===== src/rtl/stall_one.sv =====
// Load-use hazard detector plus the ID/EX instruction register it feeds.
// A detected hazard stalls for a single cycle and clocks a NOP bubble into ID/EX.
module stall_one #(
  parameter int unsigned      WIDTH = 32,
  parameter logic [WIDTH-1:0] NOP   = '0
) (
  input  logic             clk,
  input  logic             rst,
  input  logic [WIDTH-1:0] in1,
  input  logic [WIDTH-1:0] in2,
  output logic [WIDTH-1:0] out,
  output logic             stall
);

  localparam int unsigned OP_W  = 6;
  localparam int unsigned REG_W = 5;

  localparam logic [OP_W-1:0] OP_RTYPE = 6'b000000;
  localparam logic [OP_W-1:0] OP_BEQ   = 6'b000100;
  localparam logic [OP_W-1:0] OP_BNE   = 6'b000101;
  localparam logic [OP_W-1:0] OP_LW    = 6'b100011;
  localparam logic [OP_W-1:0] OP_SW    = 6'b101011;

  logic [WIDTH-1:0] out_q, out_d;
  logic             bubble_q, bubble_d;

  logic [OP_W-1:0]  in1_op, in2_op;
  logic [REG_W-1:0] in1_rs, in1_rt, in2_rt;
  logic             in2_is_load, in1_reads_rt, hazard, stall_c;

  // Only op and rt of the execute-stage word matter for hazard detection.
  logic unused_in2;
  assign unused_in2 = ^{in2[25:21], in2[15:0]};

  assign in1_op = in1[31:26];
  assign in1_rs = in1[25:21];
  assign in1_rt = in1[20:16];
  assign in2_op = in2[31:26];
  assign in2_rt = in2[20:16];

  // Hazard detection and next-state for the bubble register.
  always_comb begin
    in1_reads_rt = 1'b0;
    in2_is_load  = 1'b0;
    hazard       = 1'b0;
    stall_c      = 1'b0;
    out_d        = in1;
    bubble_d     = 1'b0;

    case (in1_op)
      OP_RTYPE, OP_BEQ, OP_BNE, OP_SW: in1_reads_rt = 1'b1;
      default:                         in1_reads_rt = 1'b0;
    endcase

    in2_is_load = (in2_op == OP_LW) && (in2_rt != REG_W'(0));
    hazard      = in2_is_load &&
                  ((in2_rt == in1_rs) || (in1_reads_rt && (in2_rt == in1_rt)));
    // bubble_q masks the second cycle so a held load word cannot stall twice.
    stall_c     = hazard && !bubble_q;
    out_d       = stall_c ? NOP : in1;
    bubble_d    = stall_c;
  end

  always_ff @(posedge clk or posedge rst) begin
    if (rst) begin
      out_q    <= '0;
      bubble_q <= 1'b0;
    end else begin
      out_q    <= out_d;
      bubble_q <= bubble_d;
    end
  end

  assign out   = out_q;
  assign stall = stall_c;

endmodule


===== config.mk =====
export PLATFORM = asap7
export DESIGN_NAME = stall_one
export DESIGN_NICKNAME = d
export VERILOG_FILES = /design/src/rtl/stall_one.sv
export SDC_FILE = /design/constraint.sdc
export NUM_CORES = 1
export LEC_CHECK = 0
export BUFFER_PORTS_ARGS = -buffer_cell BUFx2_ASAP7_75t_R
export CORE_MARGIN = 1.2
export CORE_UTILIZATION = 48
export CORNER = BC
export DETAILED_ROUTE_END_ITERATION = 7
export PLACE_DENSITY = 0.94
export SLEW_MARGIN = 5
export SYNTH_ARGS = -nofsm -noshare
export SYNTH_HDL_FRONTEND = slang
export SYNTH_SLANG_ARGS = --single-unit

===== constraint.sdc =====
# times in ps, capacitances in fF
create_clock -name clk -period 550 [get_ports clk]
set_input_delay 82.5 -clock clk [delete_from_list [all_inputs] [get_ports clk]]
set_output_delay 82.5 -clock clk [all_outputs]
set_load 5 [all_outputs]

==> key figures, run 1 <==
Clock network
  – CTS buffer count: 5
  – Worst-case clock buffer depth: 2
  – Htree depth: 2
  – CTS root buf: BUFx2
  – Clk sinks: 33
  – CTS tree: done
  – Skew-Pair Late Insertion Delay: ~36 ps
  – Hold Buf Count CTS: 0
  – Post-CTS setup repair buffer count: 0
  – Worst-path clk slew: 21 ps
  – Post-cts sizing count: 0

Route
  – Wire per inst: about 1.4 um
  – Via-to-Cell Ratio: around 4.8
  – Drt drc: 0
  – DR iter-0 viols: 29
  – Drt pass-1 iters: 2
  – ANT nets after route: 0
  – Total number of vias: 1,416
  – Routed wire length: 397 um

Synthesis
  – Unique masters post-synth: 15
  – Post-Syn Area: 21.2 sq um
  – Syn. warnings: 1
  – Mean Syn Cell Area: 0.160 sq um
  – Mapped Cells: between 100 and 150
  – Sequential element share of the synthesized area: 0.591
  – Yosys reg bits: 33

STA
  – Hold_ws: approximately 55 ps
  – Unrepaired setup endpoints after global routing: no
  – Worst-margin pin slew: a little under 200 ps
  – Period utilization: 0.655
  – PnR worst setup slack: about 190 ps
  – Post-Route Skew: 2.72 ps
  – Fin Setup TNS: 0 ps
  – Final setup fails: 0
  – Peak Freq: 2780 MHz
  – Max-slew violation count: 0
  – Final hold vios: 0
  – Tmin final: 360 ps
  – Worst rel slew slack: 0.386

Critical path
  – Critical path peak fanout: 32
  – CP required: between 400 and 500 ps
  – WS Path Type: in -> out
  – CP startpoint kind: primary input
  – CP endpoint kind: output port
  – Critical path arrival: 278 ps

Placement
  – DPL Wire Length: 340 um
  – RD Place Congestion: 0.512
  – Post-place setup slack: 189 ps
  – PortBufs: 77

Layout
  – Layout area overhead: 40.5%
  – Fraction of final layout cells sized beyond drive strength 1: 0.524
  – Final nets: 311
  – Antenna Cells: 0

Global routing
  – First-pass GRT wire length: 656 um
  – GRT Residual Overflow: 0
  – Largest net degree at the start of global routing: 34
  – Total GRT Usage: 0.0654
  – Vias in the first global route: 1,513

Power and ir drop
  – PwrDens: 5510 mW/mm^2
  – Maximum VDD drop: 989 uV
  – Leakage: ~15 nW
  – Overall Power: 164 uW

Min path
  – Tightest Hold Check Type: in -> reg

Floorplan
  – I/O Pins: 99
  – Starting Density: 0.496
  – Die height: 9.04 um
  – Core ar.: 42.7 sq um
  – Die Span X: between 9 and 10 um
  – Row cnt: 24
  – Die outline area: 81.7 sq um

Job
  – Max cap viols: 0

Status
  – Status: finished clean
cell type report:
type / instances / area, sq um
multi-input combinational: 56 / 6.46
sequential: 33 / 12.5
timing repair buffer: 77 / 5.61
fill: 245 / 13.0
inverter: 39 / 1.71
tap: 48 / 1.40
clock buffer: 8 / 0.583
tie: 33 / 1.44
layer usage:
layer | track usage | routed length, um | vias to the layer above
M1 | - | - | 566
M2 | 0.109 | 112 | 711
M3 | 0.128 | 184 | 99
M4 | 0.0492 | 65 | 40
M5 | 0.0383 | 35 | 0
M6 | 0 | 0 | 0
M7 | 0 | 0 | -
kinds of logic after synthesis:
logic type      share of synthesized area
buf+inv                             0.101
other cells                       0.00207
simple gates                        0.208
xor+xnor                           0.0758
compound gates                     0.0214
flops                               0.591
through the flow:
step	std cells	utilization	cell area [sq um]
floorplan	164	-	22.6
global placement	286	0.682	29.1
detailed placement	286	0.682	29.1
CTS	294	0.696	29.7
global route	294	0.696	29.7
finish	294	0.696	29.7
cell usage in the layout, fill, tap and decap left out:
cell and count:
TIEHIx1 33, OA31x2 1, OR5x1 1, DFFASRHQNx1 33
AND4x1 1, INVx1 39, OR4x1 3, BUFx2 85
OR3x1 4, OR4x2 1, AND2x2 23, NOR2x1 1
XOR2x2 10, AOI21x1 2, AND2x4 9
registers in the layout, summed over array words and instances, names as in the netlist:
signal / count
out: 32
bubble_q: 1
Yosys cell counts:
cell | count | area, sq um
OR4x2 | 1 | 0.117
AND2x4 | 9 | 1.31
OR3x1 | 4 | 0.350
OA31x2 | 1 | 0.219
INVx1 | 39 | 1.71
DFFASRHQNx1 | 33 | 12.5
BUFx6f | 3 | 0.437
TIEHIx1 | 1 | 0.0437
OR4x1 | 3 | 0.306
OR5x1 | 1 | 0.117
NOR2x1 | 1 | 0.0875
XOR2x2 | 10 | 1.60
AND2x2 | 23 | 2.01
AOI21x1 | 2 | 0.233
AND4x1 | 1 | 0.102
critical path, stage by stage:
cell and delay (ps):
BUFx2 14, XOR2x2 20, OR5x1 32, OR4x1 29, OA31x2 54, INVx1 20, BUFx2 23
path summary, 6_finish.rpt:
check	cells past startpoint	start	slack, ps	to
hold / removal	2	in1[1]	55	out[1]
setup reg to reg	5	bubble_q	355	out[10]
setup / recovery	7	in2[16]	190	stall
hold reg to reg	4	bubble_q	85	out[30]
min in group asynchronous	2	rst	94	out[4]
max in group asynchronous	2	rst	426	out[14]
power breakdown:
group / total (mW) / switching, mW / internal (mW)
logic: 0.0403 / 0.0205 / 0.0198
registers: 0.0761 / 0.00132 / 0.0748
clock network: 0.0473 / 0.0281 / 0.0191
total: 0.164 / 0.0500 / 0.114
(Power assumes the default switching activity.)
==> run 2, diff against run 1 <==
--- a/config.mk
+++ b/config.mk
@@ -7,10 +7,10 @@
 export LEC_CHECK = 0
 export BUFFER_PORTS_ARGS = -buffer_cell BUFx2_ASAP7_75t_R
 export CORE_MARGIN = 1.2
-export CORE_UTILIZATION = 48
+export CORE_UTILIZATION = 40
 export CORNER = BC
 export DETAILED_ROUTE_END_ITERATION = 7
-export PLACE_DENSITY = 0.94
+export PLACE_DENSITY = 0.85
 export SLEW_MARGIN = 5
 export SYNTH_ARGS = -nofsm -noshare
 export SYNTH_HDL_FRONTEND = slang
==> constraint.sdc (replaced) <==
# times in ps, capacitances in fF
create_clock -name clk -period 330 [get_ports clk]
set_input_delay 49.5 -clock clk [delete_from_list [all_inputs] [get_ports clk]]
set_output_delay 49.5 -clock clk [all_outputs]
set_load 5 [all_outputs]
==> run 2 against run 1 <==
Compared with the run above:
- final cell count up 1.4%
- clock skew down 0.58 ps
- global-route usage down 1.2 points
- via count down 2.8%
- clock power up 76%
- total power up 69%
- die area up 15%
- flip-flop and latch count unchanged
- count of clock-buffer cells in the layout down 1
- largest cell class unchanged
- largest power group unchanged
==> key figures, run 2 (synthesis gave the netlist of run 1 again) <==
Min path
  – Tightest Hold Check Type: in -> reg
  – Hold_sp: in1[1]

Floorplan
  – Die Span X: 9.67 um
  – Starting Density: 0.420
  – I/O Pins: 99
  – Die height: 9.67 um
  – Die outline area: between 90 and 100 sq um
  – Row cnt: 26
  – Core ar.: just over 50 sq um

STA
  – Unrepaired setup endpoints after global routing: no
  – Hold_ws: 23.1 ps
  – Worst rel slew slack: 0.392
  – Period utilization: 0.751
  – Fin Setup TNS: 0 ps
  – Final setup fails: 0
  – Worst-margin pin slew: 195 ps
  – Max-slew violation count: 0
  – Peak Freq: 4030 MHz
  – Final hold vios: 0
  – Post-Route Skew: 2.14 ps
  – Tmin final: roughly 250 ps

Route
  – WL M2: 109 um
  – Routed wire length: 384 um
  – WL M3: 182 um
  – M4 wire len: ~63 um
  – Wire per inst: 1.29 um
  – Drt drc: 0
  – DR iter-0 viols: 7
  – Via-to-Cell Ratio: 4.62
  – Drt pass-1 iters: 2
  – Uppermost layer routed: M5
  – ANT nets after route: 0
  – Total number of vias: roughly 1,400

Layout
  – Commonest non-fill, non-tap cell in the layout: BUFx2
  – Fraction of final layout cells sized beyond drive strength 1: 0.524
  – Most frequent cells in the layout: BUFx2, INVx1, DFFASRHQNx1, TIEHIx1, AND2x2
  – Layout area overhead: 41.6%
  – Final nets: 312
  – Number of flip-flops in the largest register: 32
  – Antenna Cells: 0

Global routing
  – Largest net degree at the start of global routing: 34
  – First-pass GRT wire length: 610 um
  – GRT Residual Overflow: 0
  – Total GRT Usage: 0.0532
  – Vias in the first global route: 1,430

Critical path
  – Slowest cell on crit path: OR5x1
  – Critical path peak fanout: 3
  – RR Startpoint: bubble_q
  – Critical path startpoint: in2[16]
  – WS Path Type: in -> out
  – CP required: 281 ps
  – Critical path arrival: 198 ps
  – Worst-path cell chain: BUFx2, XOR2x2, OR5x1, OR4x1, OA31x2, INVx1, BUFx2
  – Max incr delay on CP: 32 ps
  – CP endpoint kind: output port
  – CP startpoint kind: primary input
  – Most used cell, CP: BUFx2

Placement
  – DPL Wire Length: 333 um
  – RD Place Congestion: 0.506
  – PortBufs: 77

Clock network
  – Htree depth: 2
  – Clk sinks: 33
  – CTS root buf: BUFx2
  – Worst-path clk slew: between 20 and 25 ps
  – Worst-case clock buffer depth: 2
  – Post-CTS setup repair buffer count: 0
  – CTS buffer count: 5
  – Hold Buf Count CTS: 0
  – Post-cts sizing count: 0
  – Skew-Pair Late Insertion Delay: 35 ps
  – CTS tree: done

Job
  – Max cap viols: 0

Power and ir drop
  – PwrDens: ~9300 mW/mm^2
  – Maximum VDD drop: roughly 1800 uV
  – Leakage: around 15 nW

Status
  – Status: finished clean
run 2: final timing paths:
| kind | to | slack (ps) | cells after the start |
|---|---|---|---|
| min reg2reg | bubble_q | 80 | 5 |
| max reg2reg | out[27] | 131 | 6 |
| max in group asynchronous | out[28] | 240 | 2 |
| max | stall | 82 | 7 |
| min in group asynchronous | out[5] | 62 | 2 |
| min | out[1] | 23 | 2 |
run 2: critical path: cells and delay by family:
family          cells  cell delay (ps)
xor+xnor            1               20
simple gates        2               62
buf+inv             3               44
compound gates      1               22
run 2: layout make-up:
| cell class | count | area (sq um) |
|---|---|---|
| sequential | 33 | 12.5 |
| timing repair buffer | 78 | 5.70 |
| clock buffer | 7 | 0.612 |
| multi-input combinational | 56 | 6.46 |
| inverter | 39 | 1.71 |
| tie | 33 | 1.44 |
| tap | 52 | 1.52 |
| fill | 259 | 20.5 |
run 2: stage by stage:
step | power [mW] | setup slack (ps) | instances | util | instance area (sq um)
global route | 0.287 | 76.9 | 298 | 0.594 | 29.9
global placement | 0.197 | 84.2 | 291 | 0.582 | 29.3
finish | 0.277 | 82.0 | 298 | 0.594 | 29.9
floorplan | 0.172 | 86.0 | 164 | - | 22.6
CTS | 0.279 | 81.5 | 298 | 0.594 | 29.9
detailed placement | 0.198 | 82.1 | 291 | 0.582 | 29.3
run 2: power by group:
| group | total, mW | internal [mW] | switching (mW) | leakage [nW] |
|---|---|---|---|---|
| Sequential | 0.127 | 0.125 | 0.00215 | 3.91 |
| Clock | 0.0833 | 0.0378 | 0.0454 | 0.413 |
| Combinational | 0.0670 | 0.0329 | 0.0341 | 10.9 |
run 2: routing by layer:
layer,global-route usage,up-vias
M7,0,-
M6,0,0
M5,0.0284,0
M4,0.0394,36
M3,0.110,96
M2,0.0838,677
M1,-,567
==> run 3, diff against run 2 <==
--- a/config.mk
+++ b/config.mk
@@ -5,9 +5,10 @@
 export SDC_FILE = /design/constraint.sdc
 export NUM_CORES = 1
 export LEC_CHECK = 0
+export ABC_AREA = 1
 export BUFFER_PORTS_ARGS = -buffer_cell BUFx2_ASAP7_75t_R
 export CORE_MARGIN = 1.2
-export CORE_UTILIZATION = 40
+export CORE_UTILIZATION = 42
 export CORNER = BC
 export DETAILED_ROUTE_END_ITERATION = 7
 export PLACE_DENSITY = 0.85
==> constraint.sdc (replaced) <==
# times in ps, capacitances in fF
create_clock -name clk -period 205 [get_ports clk]
set_input_delay 30.75 -clock clk [delete_from_list [all_inputs] [get_ports clk]]
set_output_delay 30.75 -clock clk [all_outputs]
set_load 5 [all_outputs]
==> run 3 against run 2 <==
Compared with the run above:
- wire length up 27%
- total power increased by 71%
- final cell count increased by 20%
- cell area grew 14%
- sequential power grew 60%
- count of clock-buffer cells in the layout unchanged
- worst setup slack worse by 67 ps
- largest cell class unchanged
==> key figures, run 3 <==
Critical path
  – RR Startpoint: bubble_q
  – R2R Setup Slk: 49 ps
  – R2R cell count: 5
  – Reg-to-Reg End: out[11]
  – Critical path peak fanout: 2
  – CP startpoint kind: register
  – WS Path Type: reg -> out
  – Critical path arrival: 159 ps
  – CP required: 174 ps
  – CP endpoint kind: output port

Route
  – Total number of vias: 1,729
  – Drt pass-1 iters: 4
  – ANT nets after route: 0
  – WL M3: 227 um
  – Wire per inst: around 1.4 um
  – WL M2: between 100 and 150 um
  – M4 wire len: 55 um
  – Drt drc: 0
  – Via-to-Cell Ratio: about 4.8
  – Routed wire length: 489 um
  – DR iter-0 viols: 10

Placement
  – Post-place setup slack: approximately 28 ps
  – PortBufs: 77
  – DPL Wire Length: between 300 and 400 um
  – RD Place Congestion: 0.512

Global routing
  – Total GRT Usage: 0.0619
  – Vias in the first global route: 1,792
  – Largest net degree at the start of global routing: 34
  – First-pass GRT wire length: 769 um
  – GRT Residual Overflow: 0

STA
  – Tmin final: around 190 ps
  – Post-Route Skew: 3.09 ps
  – Worst-margin pin slew: 80.5 ps
  – Final hold vios: 0
  – Max-slew violation count: 0
  – Period utilization: 0.927
  – PnR worst setup slack: 15.1 ps
  – Unrepaired setup endpoints after global routing: no
  – Worst rel slew slack: 0.749
  – Peak Freq: 5260 MHz
  – Fin Setup TNS: 0 ps
  – Final setup fails: 0

Layout
  – # fillers: around 320
  – Antenna Cells: 0
  – Fraction of final layout cells sized beyond drive strength 1: 0.359
  – Sequential cell area: 12.5 sq um
  – Final Util: 0.622
  – Final nets: around 370
  – Most frequent cells in the layout: BUFx2, INVx1, DFFASRHQNx1, TIEHIx1, AOI21x1
  – Number of flip-flops in the largest register: 32
  – Commonest non-fill, non-tap cell in the layout: BUFx2
  – Layout area overhead: 40.5%
  – Multi-input gate area: 8.12 sq um

Job
  – Max cap viols: 0

Synthesis
  – Mapped Cells: roughly 180
  – Post-Syn Area: about 24 sq um
  – Sequential element share of the synthesized area: 0.513
  – Mean Syn Cell Area: 0.137 sq um
  – Syn. warnings: 1
  – Yosys reg bits: 33
  – Unique masters post-synth: 20
  – Most numerous cell in the Yosys netlist: INVx1
  – Yosys top cell by area: DFFASRHQNx1
  – Synth area leaders: DFFASRHQNx1, AOI21x1, INVx1
  – Top_reg_cell synth: DFFASRHQNx1
  – Commonest cells post-synth: INVx1, DFFASRHQNx1, AOI21x1
  – Ys async rst share: 1.00
  – Yosys top cell area share: 0.513

Min path
  – Hold Path Depth: 3
  – Worst hold path endpoint: out[6]
  – Tightest Hold Check Type: in -> reg
  – Hold_sp: in1[6]

Clock network
  – Htree depth: 2
  – CTS buffer count: 5
  – Worst-path clk slew: 23 ps
  – Post-cts sizing count: 0
  – Skew-Pair Late Insertion Delay: about 37 ps
  – Worst-case clock buffer depth: 2
  – CTS root buf: BUFx2
  – CTS tree: done
  – Clk sinks: 33

Floorplan
  – Die height: 10.0 um
  – Core ar.: 55.1 sq um
  – Die Span X: 10.0 um
  – Row cnt: 27
  – Starting Density: 0.443
  – I/O Pins: 99
  – Die outline area: roughly 100 sq um

Power and ir drop
  – Leakage: 14.6 nW
  – PwrDens: 13,800 mW/mm^2
  – Maximum VDD drop: 3040 uV

Status
  – Status: finished clean
==> run 3: changes by cell type after synthesis, moves of 7 or more <==
cell,delta
AOI21x1,+30
INVx1,+27
AND2x2,-22
AND2x4,-9
NAND2x1,+8
XOR2x2,-8
NOR2x1,+7
==> run 3: what timing repair did <==
item / CTS / global route
setup buffers: 0 / 0
endpoints found under the hold margin: 5 / 6
hold buffers: 5 / 6
==> run 3: where the power goes <==
part	internal, mW	switching, mW	leakage (nW)	total [mW]
Combinational	0.0505	0.0754	10.2	0.126
Clock	0.0635	0.0810	0.462	0.145
Sequential	0.200	0.00354	3.91	0.203
Total	0.314	0.160	14.6	0.474
==> run 3: routing by layer <==
metal	GRT usage	vias to the layer above
M5	0.0489	2
M7	0	-
M2	0.109	853
M3	0.120	107
M1	-	718
M4	0.0288	49
M6	0	0
==> run 3: logic make-up (layout without fill, tap and decap cells) <==
family                    after synthesis  after routing  synth area share
AOI/OAI and AO/OA                      36             36             0.172
xor gates and xnor gates                8              8            0.0544
and+or+nand+nor                        26             26             0.106
buffers and inverters                  74            168             0.152
DFF                                    33             33             0.513
other                                   1             33           0.00179
==> run 3: worst max-delay path, stage by stage, from the launching register on <==
cell and delay, ps:
DFFASRHQNx1 45, AND4x1 25, NAND2x1 8, NOR2x1 8
AND2x2 16, BUFx2 19
==> run 3: worst max path at each step <==
stage / endpoint / startpoint
2_1_floorplan: stall / in1[25]
3_3_place_gp: out[2] / in2[17]
3_5_place_dp: out[7] / in2[17]
4_1_cts: stall / bubble_q
5_1_grt: stall / bubble_q
6_report: stall / bubble_q
==> run 3: through the flow <==
stage	total power, mW	hold slack (ps)	std cells	area [sq um]
2_1_floorplan	0.289	29.8	210	25.8
3_3_place_gp	0.330	42.1	339	32.8
3_5_place_dp	0.331	42.3	339	32.8
4_1_cts	0.474	0.0191	352	33.8
5_1_grt	0.489	0.211	358	34.3
6_report	0.474	1.73	358	34.3
==> run 3: layout make-up <==
class | instances | area share
clock buffers | 7 | 0.0179
inverters | 68 | 0.0876
repair buffers | 92 | 0.202
flip-flops and latches | 33 | 0.365
tie cells | 33 | 0.0421
clock inverters | 1 | 0.00213
multi-input cells | 70 | 0.237
well taps | 54 | 0.0459
